File: config.mk
export PLATFORM = asap7
export DESIGN_NAME = dual_clock_fifo
export DESIGN_NICKNAME = d
export VERILOG_FILES = /design/src/rtl/dual_clock_fifo_pkg.sv /design/src/rtl/dual_clock_fifo_mem.sv /design/src/rtl/dual_clock_fifo.sv
export SDC_FILE = /design/constraint.sdc
export NUM_CORES = 1
export LEC_CHECK = 0
export BUFFER_PORTS_ARGS = -buffer_cell BUFx2_ASAP7_75t_R
export CORE_MARGIN = 2
export CORE_UTILIZATION = 62
export CORNER = BC
export DETAILED_ROUTE_END_ITERATION = 8
export GPL_TIMING_DRIVEN = 0
export HOLD_SLACK_MARGIN = 5.0
export PLACE_DENSITY = 0.85
export SLEW_MARGIN = 10
export SYNTH_ARGS = -nofsm -noshare
export SYNTH_HDL_FRONTEND = slang
export SYNTH_HIERARCHICAL = 1
export SYNTH_MINIMUM_KEEP_SIZE = 0
export SYNTH_SLANG_ARGS = --single-unit
File: constraint.sdc
# times in ps, capacitances in fF
create_clock -name clk1 -period 320 [get_ports clk1]
set_input_delay 64 -clock clk1 [delete_from_list [all_inputs] [get_ports clk1]]
set_output_delay 64 -clock clk1 [all_outputs]
set_load 3 [all_outputs]
File: src/rtl/dual_clock_fifo_pkg.sv
// dual_clock_fifo_pkg
//   Shared defaults for the single-clock FIFO (dual_clock_fifo) and its
//   storage array. Holds the default word width, the default depth and
//   the word type.
package dual_clock_fifo_pkg;

  localparam int DEFAULT_DATA_WIDTH = 8;
  localparam int DEFAULT_DEPTH      = 16;

  typedef logic [DEFAULT_DATA_WIDTH-1:0] fifo_word_t;

endpackage

File: src/rtl/dual_clock_fifo_mem.sv
// dual_clock_fifo_mem
//   DEPTH x DATA_WIDTH register array with a synchronous write port and
//   a synchronous, registered read port. The contents are not reset.
//   rdata holds its value in every cycle where re is low.
// Ports:
//   clk1  - clock
//   we    - write enable; wdata is stored at waddr on the rising edge
//   waddr - write address
//   wdata - write data
//   re    - read enable; mem[raddr] is loaded into rdata on the rising edge
//   raddr - read address
//   rdata - registered read data
module dual_clock_fifo_mem
  import dual_clock_fifo_pkg::*;
#(
  parameter int DATA_WIDTH = DEFAULT_DATA_WIDTH,
  parameter int DEPTH      = DEFAULT_DEPTH,
  parameter int ADDR_WIDTH = $clog2(DEPTH)
) (
  input  logic                  clk1,
  input  logic                  we,
  input  logic [ADDR_WIDTH-1:0] waddr,
  input  logic [DATA_WIDTH-1:0] wdata,
  input  logic                  re,
  input  logic [ADDR_WIDTH-1:0] raddr,
  output logic [DATA_WIDTH-1:0] rdata
);

  logic [DATA_WIDTH-1:0] mem_q [DEPTH];
  logic [DATA_WIDTH-1:0] rdata_q;

  // When the FIFO is full, a simultaneous read and write hit the same
  // address. The non-blocking read returns the old (oldest) word, which
  // is the FIFO ordering we want.
  always_ff @(posedge clk1) begin
    if (we) begin
      mem_q[waddr] <= wdata;
    end
    if (re) begin
      rdata_q <= mem_q[raddr];
    end
  end

  assign rdata = rdata_q;

endmodule

File: src/rtl/dual_clock_fifo.sv
// dual_clock_fifo
//   Single-clock synchronous FIFO. The name is historical; there is only
//   one clock domain (clk1). Reset is synchronous and active-low.
// Ports:
//   clk1     - sole clock
//   reset_n  - synchronous active-low reset
//   data_in  - write data
//   write_en - write request; accepted when not full or when reading too
//   read_en  - read request; accepted when not empty
//   data_out - registered read data; holds when no read is accepted
//   full     - DEPTH words stored
//   empty    - no words stored
//   overflow, underflow - sticky error flags, present only when
//                         DUAL_CLOCK_FIFO_ERR_EN is defined
module dual_clock_fifo
  import dual_clock_fifo_pkg::*;
#(
  parameter  int DATA_WIDTH = DEFAULT_DATA_WIDTH,
  parameter  int DEPTH      = DEFAULT_DEPTH,
  localparam int ADDR_WIDTH = $clog2(DEPTH)
) (
  input  logic                  clk1,
  input  logic                  reset_n,
  input  logic [DATA_WIDTH-1:0] data_in,
  input  logic                  write_en,
  input  logic                  read_en,
  output logic [DATA_WIDTH-1:0] data_out,
  output logic                  full,
`ifdef DUAL_CLOCK_FIFO_ERR_EN
  output logic                  overflow,
  output logic                  underflow,
`endif
  output logic                  empty
);

  logic [ADDR_WIDTH:0]   wptr_q, wptr_d;
  logic [ADDR_WIDTH:0]   rptr_q, rptr_d;
  logic                  dout_clr_q;
  logic                  wr_acc, rd_acc;
  logic [DATA_WIDTH-1:0] mem_rdata;

  assign empty = (wptr_q == rptr_q);
  assign full  = (wptr_q[ADDR_WIDTH] != rptr_q[ADDR_WIDTH]) &&
                 (wptr_q[ADDR_WIDTH-1:0] == rptr_q[ADDR_WIDTH-1:0]);

  assign wr_acc = write_en && (!full || read_en);
  assign rd_acc = read_en && !empty;

  always_comb begin
    wptr_d = wptr_q;
    rptr_d = rptr_q;
    if (wr_acc) wptr_d = wptr_q + 1'b1;
    if (rd_acc) rptr_d = rptr_q + 1'b1;
  end

  // The array has no reset, so data_out is forced to zero from reset
  // until the first accepted read reloads the array's read register.
  always_ff @(posedge clk1) begin
    if (!reset_n) begin
      wptr_q     <= '0;
      rptr_q     <= '0;
      dout_clr_q <= 1'b1;
    end else begin
      wptr_q <= wptr_d;
      rptr_q <= rptr_d;
      if (rd_acc) dout_clr_q <= 1'b0;
    end
  end

  dual_clock_fifo_mem #(
    .DATA_WIDTH(DATA_WIDTH),
    .DEPTH     (DEPTH),
    .ADDR_WIDTH(ADDR_WIDTH)
  ) u_mem (
    .clk1 (clk1),
    .we   (wr_acc && reset_n),
    .waddr(wptr_q[ADDR_WIDTH-1:0]),
    .wdata(data_in),
    .re   (rd_acc && reset_n),
    .raddr(rptr_q[ADDR_WIDTH-1:0]),
    .rdata(mem_rdata)
  );

  assign data_out = dout_clr_q ? '0 : mem_rdata;

`ifdef DUAL_CLOCK_FIFO_ERR_EN
  logic overflow_q, underflow_q;

  always_ff @(posedge clk1) begin
    if (!reset_n) begin
      overflow_q  <= 1'b0;
      underflow_q <= 1'b0;
    end else begin
      if (write_en && full && !read_en) overflow_q  <= 1'b1;
      if (read_en && empty)             underflow_q <= 1'b1;
    end
  end

  assign overflow  = overflow_q;
  assign underflow = underflow_q;
`endif

endmodule

==> results of run 1 <==
[layer usage]
layer / part of all wire, % / GRT usage [%] / up-vias / wire (um)
M1: - / - / 2664 / -
M2: 33 / 21.00 / 3829 / 750
M3: 50 / 20.19 / 557 / 1130
M4: 15 / 3.163 / 54 / 328
M5: 1.8 / 2.017 / 0 / 40
M6: 0 / 0 / 0 / 0
M7: 0 / 0 / - / 0
[sequential cells by signal (all words and copies together), names as in the netlist]
signal,cells
dout_clr_q,1
rptr_q,5
wptr_q,5
u_mem/mem_q,128
u_mem/rdata,8
[synth_stat cells (all sizes together)]
cell    count
AND2       24
AND3        8
AND4        4
AND5        2
AO21       71
AO222       1
AO33        7
BUF        58
DFFHQN    147
INV        77
NAND2     148
NOR2       51
NOR3        1
OA21       83
OA211      54
OA22        1
OAI21       5
OR2         1
OR3         8
OR4         8
OR5         9
XNOR2       8
XOR2        5
[cells by family (layout without fill, tap and decap cells)]
| kind of cell | Yosys count | in the layout | synth area share, % |
|---|---|---|---|
| flip-flops | 147 | 147 | 42.58 |
| XOR/XNOR | 13 | 13 | 2.158 |
| AND/OR/NAND/NOR | 264 | 264 | 23.94 |
| AO/OA/AOI/OAI | 222 | 222 | 22.77 |
| buffers and inverters | 135 | 186 | 8.559 |
[power by group through the flow]
| stage | logic, mW | clock network [mW] | registers, mW |
|---|---|---|---|
| finish | 0.382 | 0.808 | 0.896 |
| global route | 0.393 | 0.831 | 0.899 |
| CTS | 0.378 | 0.809 | 0.896 |
| detailed placement | 0.375 | 0 | 0.917 |
| global placement | 0.371 | 0 | 0.915 |
| floorplan | 0.317 | 0 | 0.911 |
[through the flow]
stage               std cells  utilization [%]  hold WS (ps)  cell area, sq um
floorplan                 781                -         43.63             100.7
global placement          894            66.55         44.76             104.9
detailed placement        894            66.55         44.78             104.9
CTS                       924            70.50         18.04             111.1
global route              924            70.50         19.35             111.1
finish                    924            70.50         21.26             111.1
[path summary, 6_finish.rpt]
check	startpoint	to	slack [ps]
worst max register to register	wptr_q[2]$_SDFFE_PN0P_	u_mem/mem_q[0][5]$_DFFE_PP_	6
worst min-delay path	reset_n	rptr_q[3]$_SDFFE_PN0P_	21
worst max-delay path	wptr_q[2]$_SDFFE_PN0P_	u_mem/mem_q[0][5]$_DFFE_PP_	6
worst min register to register	u_mem/mem_q[4][2]$_DFFE_PP_	u_mem/mem_q[4][2]$_DFFE_PP_	45
[worst max-delay path, delay by kind of cell (launching register included)]
family                    cells  cell delay [ps]
AOI/OAI and AO/OA             2               41
and+or+nand+nor               5              114
xor gates and xnor gates      1               31
buffers and inverters         3               59
DFF                           1               52
[layout make-up]
| class | count | area, sq um |
|---|---|---|
| multi-input combinational | 499 | 49.19 |
| fill | 739 | 46.50 |
| sequential | 147 | 42.87 |
| clock buffer | 27 | 6.007 |
| buffer | 58 | 5.190 |
| inverter | 77 | 3.426 |
| tap | 92 | 2.683 |
| timing repair buffer | 21 | 1.531 |
| clock inverter | 3 | 0.2187 |
==> flow_results.org, run 1 <==
** Critical path
- Data arrival at the endpoint of the critical path :: 366 ps
- Critical path required time :: 373 ps
- Top fanout value on the critical path :: 10
- Number of cells on the worst reg-to-reg path :: 11
- For this run, the slowest stage of the critical path takes 52 ps.
- The critical path is of the register to register type.
- Nature of the critical path endpoint :: register
- For this design, the slowest cell found on the critical path is DFFHQNx1_ASAP7_75t_R.
- The critical path goes through XNOR2x2 > AND5x2 > AO21x1 > NOR2x1 > INVx1 > OR3x1 > OR3x1 > BUFx3 > BUFx3 > NAND2x1 > OA21x2.
- Kind of launch point of the worst setup path :: register

** Route
- DRC :: 0
- Per-cell routed wire length :: 2.434 um
- In the routed layout, each cell is associated on average with a via count of 7.688.
- Number of DRC violations after detailed-routing iteration 0 :: 138
- Antenna viol nets, final :: 0
- For this block, the via count after detailed routing is 7104.
- Summed over all layers, the routed wires come to 2249 um.
- Before antenna repair, the detailed router went through 4 iterations.

** Synthesis
- Synthesis instantiated 36 different standard cells from the library.
- Post-synthesis register bit count :: 147
- Area of the mapped netlist :: 100.7 sq um
- In the post-synthesis netlist, the biggest area contributors are DFFHQNx1_ASAP7_75t_R (43%), NAND2x1_ASAP7_75t_R (13%), OA21x2_ASAP7_75t_R (8.4%), OA211x2_ASAP7_75t_R (6.3%), AO21x1_ASAP7_75t_R (6.1%).
- The share of the Yosys chip area taken by registers is 42.58%.
- Post-synthesis net count :: 793
- During synthesis, Yosys emitted a total of 33 warnings.
- Summed over all instances, the cell type with the most area after synthesis is DFFHQNx1_ASAP7_75t_R.
- In this run the biggest area consumer among cell types represents 42.58% of the synthesized area.
- Synthesized netlist cell count :: 781
- Averaged over all synthesized cells, the footprint is 0.1289 sq um.

** GRT
- The number of global-route vias before repair came to 6405.
- Sum of overflow across all layers after global routing :: 0
- In the global route stage, overall resource usage came out at 9.596%.
- Wire length of the first global-routing pass :: 3376 um
- Entering global routing, the biggest net connects 17 pins.

** Power and ir drop
- NetSw :: 0.5152 mW
- In this run switching power makes up 24.70% of total power.
- PwrDens :: 18770 nW/um^2
- The share of total power dissipated in sequential elements is 42.9%.
- Worst vdd rail ir drop :: 6.488 mV
- Power after layout :: 2.086 mW
- Cell leakage power :: 76.75 nW
- The clock network accounts for 38.8% of the total power.
- Cell-internal power :: 1.570 mW
- In this run, the combinational gates consume 18.3% of the power.

** Status
- Run status :: complete, no violations

** Clock tree
- Clk Latency, worst-skew pair :: 64 ps
- The number of gates resized after CTS was 0.
- Post-CTS Setup Repair Bufs :: 0
- Post-CTS Hold Fix Bufs :: 0
- Clock-pin slew was measured on the worst setup and hold paths at 11 ps.
- The cell sitting at the root of the clock tree is a BUFx4_ASAP7_75t_R.
- Buffer depth of the longest clock path :: 2
- Clock tree from TritonCTS :: done
- TritonCTS Sinks :: 147
- TritonCTS buffer count :: 17
- The clock tree synthesis step divided the H-tree into 4 levels.

** Hold path
- In this run the worst hold path is classified as input port to register.
- Worst hold stages :: 3

** STA
- Clock skew after layout :: 5.099 ps
- Counting I/O delays and the setup requirement, the final critical path takes 313.6 ps.
- In this run the tightest slew margin relative to its limit is 80.10%.
- Number of failing setup endpoints in the final timing report :: 0
- Final Worst Setup Slack :: 6.372 ps
- Setup total negative slack on the finished layout was measured at 0 ps.
- The worst path uses 98.01% of the clock period.
- RSZ-0062 raised after global routing :: false
- Upper clock frequency limit :: 3188 MHz
- The count of final hold-check violations was 0.
- Max Slew Vio Count :: 0
- For the pin with the worst max-slew slack, the measured transition is 63.68 ps.

** Floorplanning
- The die covers 280.3 sq um.
- Once the floorplan was initialized, standard cells occupied 63.88% of the core.
- 22 I/O pins were placed.
- From left edge to right edge, the die measures 16.74 um.
- Measured along the y axis, the die boundary spans 16.74 um.
- After floorplanning, the core was divided into 46 placement rows.
- The core region is 157.6 sq um.

** Finish
- Layout Area Growth over Synthesis :: 10.37%
- In the layout the commonest cells are DFFHQNx1_ASAP7_75t_R (147), NAND2x1_ASAP7_75t_R (146), OA21x2_ASAP7_75t_R (83).
- Leaving out fill and tap cells, the most frequent cell in the layout is DFFHQNx1_ASAP7_75t_R.
- Ant. Diodes :: 0
- Total number of nets in the final design :: 833
- Proportion of layout cells with a drive suffix above 1 :: 35.58%

** Placement
- I/O Buffers :: 21
- Placer's final routability congestion estimate :: 0.6245
- After legalization and detailed placement, the total HPWL measured 1573 um.
- At the placement stage, the worst setup path has a slack of 12.93 ps.

** Flow run
- Count of maximum capacitance violations :: 0
(Power assumes the default switching activity.)
==> inputs of run 2 (changes only) <==
--- a/config.mk
+++ b/config.mk
@@ -7,12 +7,13 @@
 export LEC_CHECK = 0
 export BUFFER_PORTS_ARGS = -buffer_cell BUFx2_ASAP7_75t_R
 export CORE_MARGIN = 2
-export CORE_UTILIZATION = 62
+export CORE_UTILIZATION = 64
 export CORNER = BC
+export CTS_BUF_LIST = BUFx8_ASAP7_75t_R
 export DETAILED_ROUTE_END_ITERATION = 8
 export GPL_TIMING_DRIVEN = 0
 export HOLD_SLACK_MARGIN = 5.0
-export PLACE_DENSITY = 0.85
+export PLACE_DENSITY = 0.84
 export SLEW_MARGIN = 10
 export SYNTH_ARGS = -nofsm -noshare
 export SYNTH_HDL_FRONTEND = slang
==> run 2 against run 1 <==
- first-iteration DRC count decreased by 16%
- routed wire length down 1.7%
- maximum frequency is 2.8% higher
- global-route usage is essentially flat
- sequential share of layout area is 0.72 points higher
- core utilization rose by 1.5 points
- critical path type unchanged
- highest routed layer unchanged
==> flow_results.org, run 2 (synthesized netlist as in run 1, its figures left out) <==
** Clock tree
- TritonCTS buffer count :: 17
- After clock tree synthesis, the flow added hold-fix buffers numbering 0.
- Number of levels in the clock H-tree :: 4
- After clock tree synthesis, the clock-pin slew on the worst setup and hold paths is 12 ps.
- Clk Latency, worst-skew pair :: 49 ps
- The number of gates resized after CTS was 0.
- The root buffer cell chosen for the clock tree is BUFx8_ASAP7_75t_R.
- Buffer depth of the longest clock path :: 2
- Post-CTS Setup Repair Bufs :: 0
- TritonCTS Sinks :: 147
- TritonCTS built the clock tree.

** Finish
- Largest register by flop count :: u_mem/mem_q
- Ant. Diodes :: 0
- After filler insertion, the fill cell instance count of the layout stands at 750.
- The register with the most flip-flops in the layout has 128 of them.
- Proportion of layout cells with a drive suffix above 1 :: 35.41%
- Commonest non-fill, non-tap cell in the layout :: DFFHQNx1_ASAP7_75t_R
- The count of cells in the finished layout, fillers not included, comes to 923.
- For this run, the post-layout net count is 833.
- Relative to the synthesized area, the layout overhead comes to 8.357%.
- Leading cell types in the layout, fill and taps excluded :: DFFHQNx1_ASAP7_75t_R (147), NAND2x1_ASAP7_75t_R (146), OA21x2_ASAP7_75t_R (83)

** STA
- Final critical delay including setup and external delays :: 305.1 ps
- Max Slew Vio Count :: 0
- Timing would allow up to 3277 MHz.
- Worst max-slew margin expressed relative to the limit :: 80.57%
- RSZ-0062 raised after global routing :: false
- Final total negative setup slack :: 0 ps
- Setup violations remaining at the end of the flow were counted as 0.
- On the final layout, the worst clock skew is 3.470 ps.
- Number of failing hold endpoints at the final stage :: 0
- The worst path uses 95.35% of the clock period.
- Slew of the pin with the lowest slew margin :: 62.17 ps
- Final Worst Setup Slack :: 14.87 ps

** Route
- DRC :: 0
- Dividing the detail-routed via count by the number of cells gives 7.589.
- The first detailed-routing pass ran for 4 iterations.
- Across all layers, the routed design uses 7005 vias.
- Antenna viol nets, final :: 0
- Aggregate routed wire length :: 2211 um
- Dividing the detail-routed wire length by the instance count gives 2.395 um.
- The detailed router finished its first iteration with 116 violations.

** Power and ir drop
- PwrDens :: 16850 nW/um^2
- Worst vdd rail ir drop :: 4.215 mV
- For this design the static power due to leakage is 74.34 nW.
- Power after layout :: 1.839 mW

** Status
- Run status :: complete, no violations

** Flow run
- Max-cap violations in this run came to 0.

** Placement
- Placer's final routability congestion estimate :: 0.6177
- Estimated wirelength of the detail-placed design :: 1568 um
- In this run the tool buffered the top-level ports with 21 buffer cells.
- OpenSTA, run right after detailed placement, puts the worst setup slack at 14.90 ps.
- Placed insts :: 892

** Critical path
- The worst setup path is launched from a register.
- Data on the critical path is required at its endpoint by 360 ps.
- By startpoint and endpoint, the worst setup path is classified as register to register.
- Data arrival at the endpoint of the critical path :: 345 ps
- Nature of the critical path endpoint :: register
- Along the worst path, the maximum fanout reaches 10.

** GRT
- Entering global routing, the biggest net connects 17 pins.
- Vias in the first global route :: 6338
- Global-route total usage across every layer :: 9.645%
- Wire length of the first global-routing pass :: 3380 um
- Sum of overflow across all layers after global routing :: 0

** Floorplanning
- Floorplan die area :: 273.6 sq um
- Die width :: 16.54 um
- Floorplan row count :: 45
- Pin placement for this block handled 22 I/O pins.
- Measured along the y axis, the die boundary spans 16.54 um.
- In this run the standard cell core region covers 151.6 sq um.
- Initial core utilization :: 66.43%

** Hold path
- Min-Delay Path Class :: input port to register
## run 2: cell types whose count changed in the layout (fill, tap and decap cells not counted)
cell,previous run,this run
BUFx10_ASAP7_75t_R,16,0
BUFx12_ASAP7_75t_R,2,0
BUFx2_ASAP7_75t_R,48,47
BUFx24_ASAP7_75t_R,4,0
BUFx4_ASAP7_75t_R,1,0
BUFx4f_ASAP7_75t_R,6,3
BUFx8_ASAP7_75t_R,0,20
INVx1_ASAP7_75t_R,74,76
INVx2_ASAP7_75t_R,2,5
INVx4_ASAP7_75t_R,0,2
INVx5_ASAP7_75t_R,0,1
## run 2: report_power, final
group	leakage (nW)	internal (mW)	switching [mW]	total, mW
clock	3.53	0.296	0.267	0.563
sequential	20.3	0.835	0.0603	0.895
combinational	50.5	0.202	0.179	0.381
## run 2: metal layers
layer	routed length (um)	track usage, %	up-vias
M2	792	22.53	3783
M1	-	-	2664
M5	37	2.011	0
M3	1059	18.92	516
M7	0	0	-
M4	321	3.354	42
M6	0	0	0
## run 2: worst paths after layout
check                         startpoint                          end  slack (ps)  depth (start not counted)
max               wptr_q[2]$_SDFFE_PN0P_  u_mem/mem_q[0][6]$_DFFE_PP_          15                         11
min reg2reg  u_mem/mem_q[4][3]$_DFFE_PP_  u_mem/mem_q[4][3]$_DFFE_PP_          46                          2
min                              reset_n       rptr_q[3]$_SDFFE_PN0P_          37                          3
max reg2reg       wptr_q[2]$_SDFFE_PN0P_  u_mem/mem_q[0][6]$_DFFE_PP_          15                         11
## run 2: worst max-delay path: stages (launching register included)
cell and delay (ps):
DFFHQNx1_ASAP7_75t_R 52, XNOR2x2_ASAP7_75t_R 31, AND5x2_ASAP7_75t_R 23, AO21x1_ASAP7_75t_R 24
NOR2x1_ASAP7_75t_R 25, INVx1_ASAP7_75t_R 12, OR3x1_ASAP7_75t_R 28, OR3x1_ASAP7_75t_R 26
BUFx3_ASAP7_75t_R 22, BUFx3_ASAP7_75t_R 23, NAND2x1_ASAP7_75t_R 10, OA21x2_ASAP7_75t_R 17
## run 2: stage by stage
step	hold WS, ps	instance area (sq um)	utilization, %
6_report	37.26	109.1	71.98
2_1_floorplan	43.63	100.7	-
5_1_grt	36.14	109.1	71.98
4_1_cts	35.85	109.1	71.98
3_3_place_gp	44.81	104.8	69.17
3_5_place_dp	44.74	104.8	69.17
## run 2: layout make-up
cell class              count  area, sq um  share of cell area (%)
clock buffers              20        3.499                   3.208
repair buffers             21        1.531                   1.403
flip-flops and latches    147        42.87                   39.29
inverters                  77        3.426                   3.141
well taps                  90        2.624                   2.406
multi-input cells         499        49.19                   45.09
clock inverters            11       0.7582                  0.6950
plain buffers              58        5.190                   4.758
==> inputs of run 3 (changes only) <==
--- a/config.mk
+++ b/config.mk
@@ -11,7 +11,7 @@
 export CORNER = BC
 export CTS_BUF_LIST = BUFx8_ASAP7_75t_R
 export DETAILED_ROUTE_END_ITERATION = 8
-export GPL_TIMING_DRIVEN = 0
+export GPL_TIMING_DRIVEN = 1
 export HOLD_SLACK_MARGIN = 5.0
 export PLACE_DENSITY = 0.84
 export SLEW_MARGIN = 10
==> run 3 against run 2 <==
- global-route usage decreased by 1.5 points
- total power decreased by 1.8%
- design area is 3.6% lower
- largest cell class unchanged
- core utilization is 2.6 points lower
- critical path type unchanged
- clock power decreased by 1%
- sequential share of layout area up 1.5 points
- register-to-register slack gained 20 ps
- final cell count shrank 4.9%
- maximum frequency up 6.9%
- critical path depth is 1 lower
- sequential power hardly changed
==> flow_results.org, run 3 (synthesized netlist as in run 1, its figures left out) <==
** Clock tree
- TritonCTS Sinks :: 147
- Buffers inserted to repair hold after CTS numbered 0.
- Number of levels in the clock H-tree :: 4
- Post-CTS Setup Repair Bufs :: 0
- In this run, post-CTS repair resized a total of 0 instances.
- Buffer depth of the longest clock path :: 2
- Clock tree synthesis inserted a total of 17 buffers.
- Clock-pin slew was measured on the worst setup and hold paths at 13 ps.
- TritonCTS built the clock tree.
- Cell chosen for the clock root :: BUFx8_ASAP7_75t_R
- Clk Latency, worst-skew pair :: 51 ps

** Route
- For this block, the initial DRC count from the detailed router was 179.
- Detailed-routing iteration count for the pre-antenna-repair pass :: 4
- Via density :: 7.606
- Wires add up to 1863 um.
- Routed via count :: 6678
- The count of nets left with antenna violations once routing finished came out at 0.
- Per-cell routed wire length :: 2.122 um
- DRC :: 0

** STA
- Upper clock frequency limit :: 3504 MHz
- RSZ-0062 raised after global routing :: false
- Headroom to the max-slew limit came out at 62.29%.
- Slew of the pin with the lowest slew margin :: 120.7 ps
- Crit share post-route :: 89.17%
- Worst hold margin :: 32.46 ps
- The total count of max-transition violations in the final report came to 0.
- Number of failing hold endpoints at the final stage :: 0
- Final total negative setup slack :: 0 ps
- After layout, the minimum clock period comes to 285.4 ps.
- Setup violations remaining at the end of the flow were counted as 0.
- Clock skew after layout :: 5.823 ps

** Finish
- The library cell used most frequently in the layout, excluding fill and tap cells, is DFFHQNx1_ASAP7_75t_R.
- The repair_antennas step left the layout with diodes totalling 0.
- After filler insertion, the fill cell instance count of the layout stands at 731.
- Of the cells placed in the final design, the portion with a size suffix greater than 1 is 32.11%.
- Relative to the synthesized area, the layout overhead comes to 4.461%.
- Number of flip-flops under the largest register name :: 128
- More flip-flops sit in one register than any other, and that register is u_mem/mem_q.
- Leaving out fill and tap cells, the most frequent cells in the layout are DFFHQNx1_ASAP7_75t_R (147), NAND2x1_ASAP7_75t_R (146), OA21x2_ASAP7_75t_R (83).
- In the final design database the tool counted 788 nets.

** GRT
- Sum of overflow across all layers after global routing :: 0
- The first global-routing pass estimated 2944 um of wire.
- The number of global-route vias before repair came to 5949.
- Entering global routing, the biggest net connects 57 pins.
- Global-route total usage across every layer :: 8.154%

** Power and ir drop
- PwrDens :: 17160 nW/um^2
- Internal power comes to 1.298 mW.
- Net switching is 28.07% of the power.
- Power after layout :: 1.805 mW
- Sequential cells account for 49.7% of the total power.
- Of the total power, combinational logic draws 19.6%.
- Cell leakage power :: 70.10 nW
- VDD sags by at most 4.537 mV.
- The clock network burns 30.8% of the power.
- NetSw :: 0.5066 mW

** Hold path
- The worst hold path belongs to the class input port to register.
- Counting instances, the worst hold path has a depth of 2.

** Flow run
- Count of maximum capacitance violations :: 0

** Status
- Run status :: complete, no violations

** Placement
- Estimated wirelength of the detail-placed design :: 1233 um
- Placer's final routability congestion estimate :: 0.5693
- The count of buffers added on input and output ports is 21.

** Critical path
- STA classifies the critical path startpoint as a register.
- Nature of the critical path endpoint :: register
- In this run the worst path has a maximum fanout of 16.
- For the worst setup path, the data required time is 360 ps.
- Counting cells, the worst reg-to-reg path comes to 10.
- Data arrival at the endpoint of the critical path :: 325 ps
- By startpoint and endpoint, the worst setup path is classified as register to register.

** Floorplanning
- Floorplan die area :: 273.6 sq um
- The floorplan has 45 rows.
- Once the floorplan was initialized, standard cells occupied 66.43% of the core.
- The region available for standard cell placement spans 151.6 sq um.
- Die height :: 16.54 um
- Top-level I/O count :: 22
- Die width :: 16.54 um
run 3: changes by cell type in the layout (fill, tap and decap cells not counted), sizes merged:
cell | previous run | this run
INV | 88 | 90
BUF | 99 | 52
run 3: power by group through the flow:
stage / clock network [mW] / logic [mW] / registers, mW
floorplan: 0 / 0.317 / 0.911
finish: 0.555 / 0.353 / 0.897
detailed placement: 0 / 0.349 / 0.919
global route: 0.576 / 0.367 / 0.901
CTS: 0.555 / 0.351 / 0.897
global placement: 0 / 0.345 / 0.918
run 3: worst paths after layout:
check	start	end	slack, ps
max reg2reg	wptr_q[2]$_SDFFE_PN0P_	u_mem/mem_q[0][0]$_DFFE_PP_	35
min reg2reg	u_mem/mem_q[2][7]$_DFFE_PP_	u_mem/mem_q[2][7]$_DFFE_PP_	45
min	reset_n	dout_clr_q$_SDFFE_PN1P_	32
max	wptr_q[2]$_SDFFE_PN0P_	u_mem/mem_q[0][0]$_DFFE_PP_	35
run 3: metal layers:
layer  vias to the layer above  global-route usage, %  wire length [um]
M7                           -                      0                 0
M6                           0                      0                 0
M5                           0                  1.780                34
M4                          38                  2.512               206
M3                         464                  16.37               906
M2                        3602                  18.82               716
M1                        2574                      -                 -
run 3: final cells by class:
| type | count | area (sq um) | area share, % |
|---|---|---|---|
| clock inverter | 13 | 1.050 | 0.9982 |
| sequential | 147 | 42.87 | 40.76 |
| multi-input combinational | 499 | 49.19 | 46.78 |
| timing repair buffer | 34 | 2.843 | 2.703 |
| inverter | 77 | 3.441 | 3.272 |
| tap | 90 | 2.624 | 2.495 |
| clock buffer | 18 | 3.149 | 2.995 |
run 3: worst max-delay path, stage by stage, from the launching register on:
cell                  delay, ps
DFFHQNx1_ASAP7_75t_R         51
XNOR2x2_ASAP7_75t_R          30
AND5x2_ASAP7_75t_R           23
AO21x1_ASAP7_75t_R           23
NOR2x1_ASAP7_75t_R           24
INVx1_ASAP7_75t_R            12
OR3x1_ASAP7_75t_R            27
OR3x1_ASAP7_75t_R            23
BUFx3_ASAP7_75t_R            25
NAND2x1_ASAP7_75t_R          14
OA21x2_ASAP7_75t_R           17
run 3: per-stage QoR:
stage	cells	util, %	setup slack (ps)	area [sq um]
2_1_floorplan	781	-	36.05	100.7
3_3_place_gp	847	66.62	38.13	101.0
3_5_place_dp	847	66.62	33.77	101.0
4_1_cts	878	69.39	37.96	105.2
5_1_grt	878	69.39	26.35	105.2
6_report	878	69.39	34.64	105.2
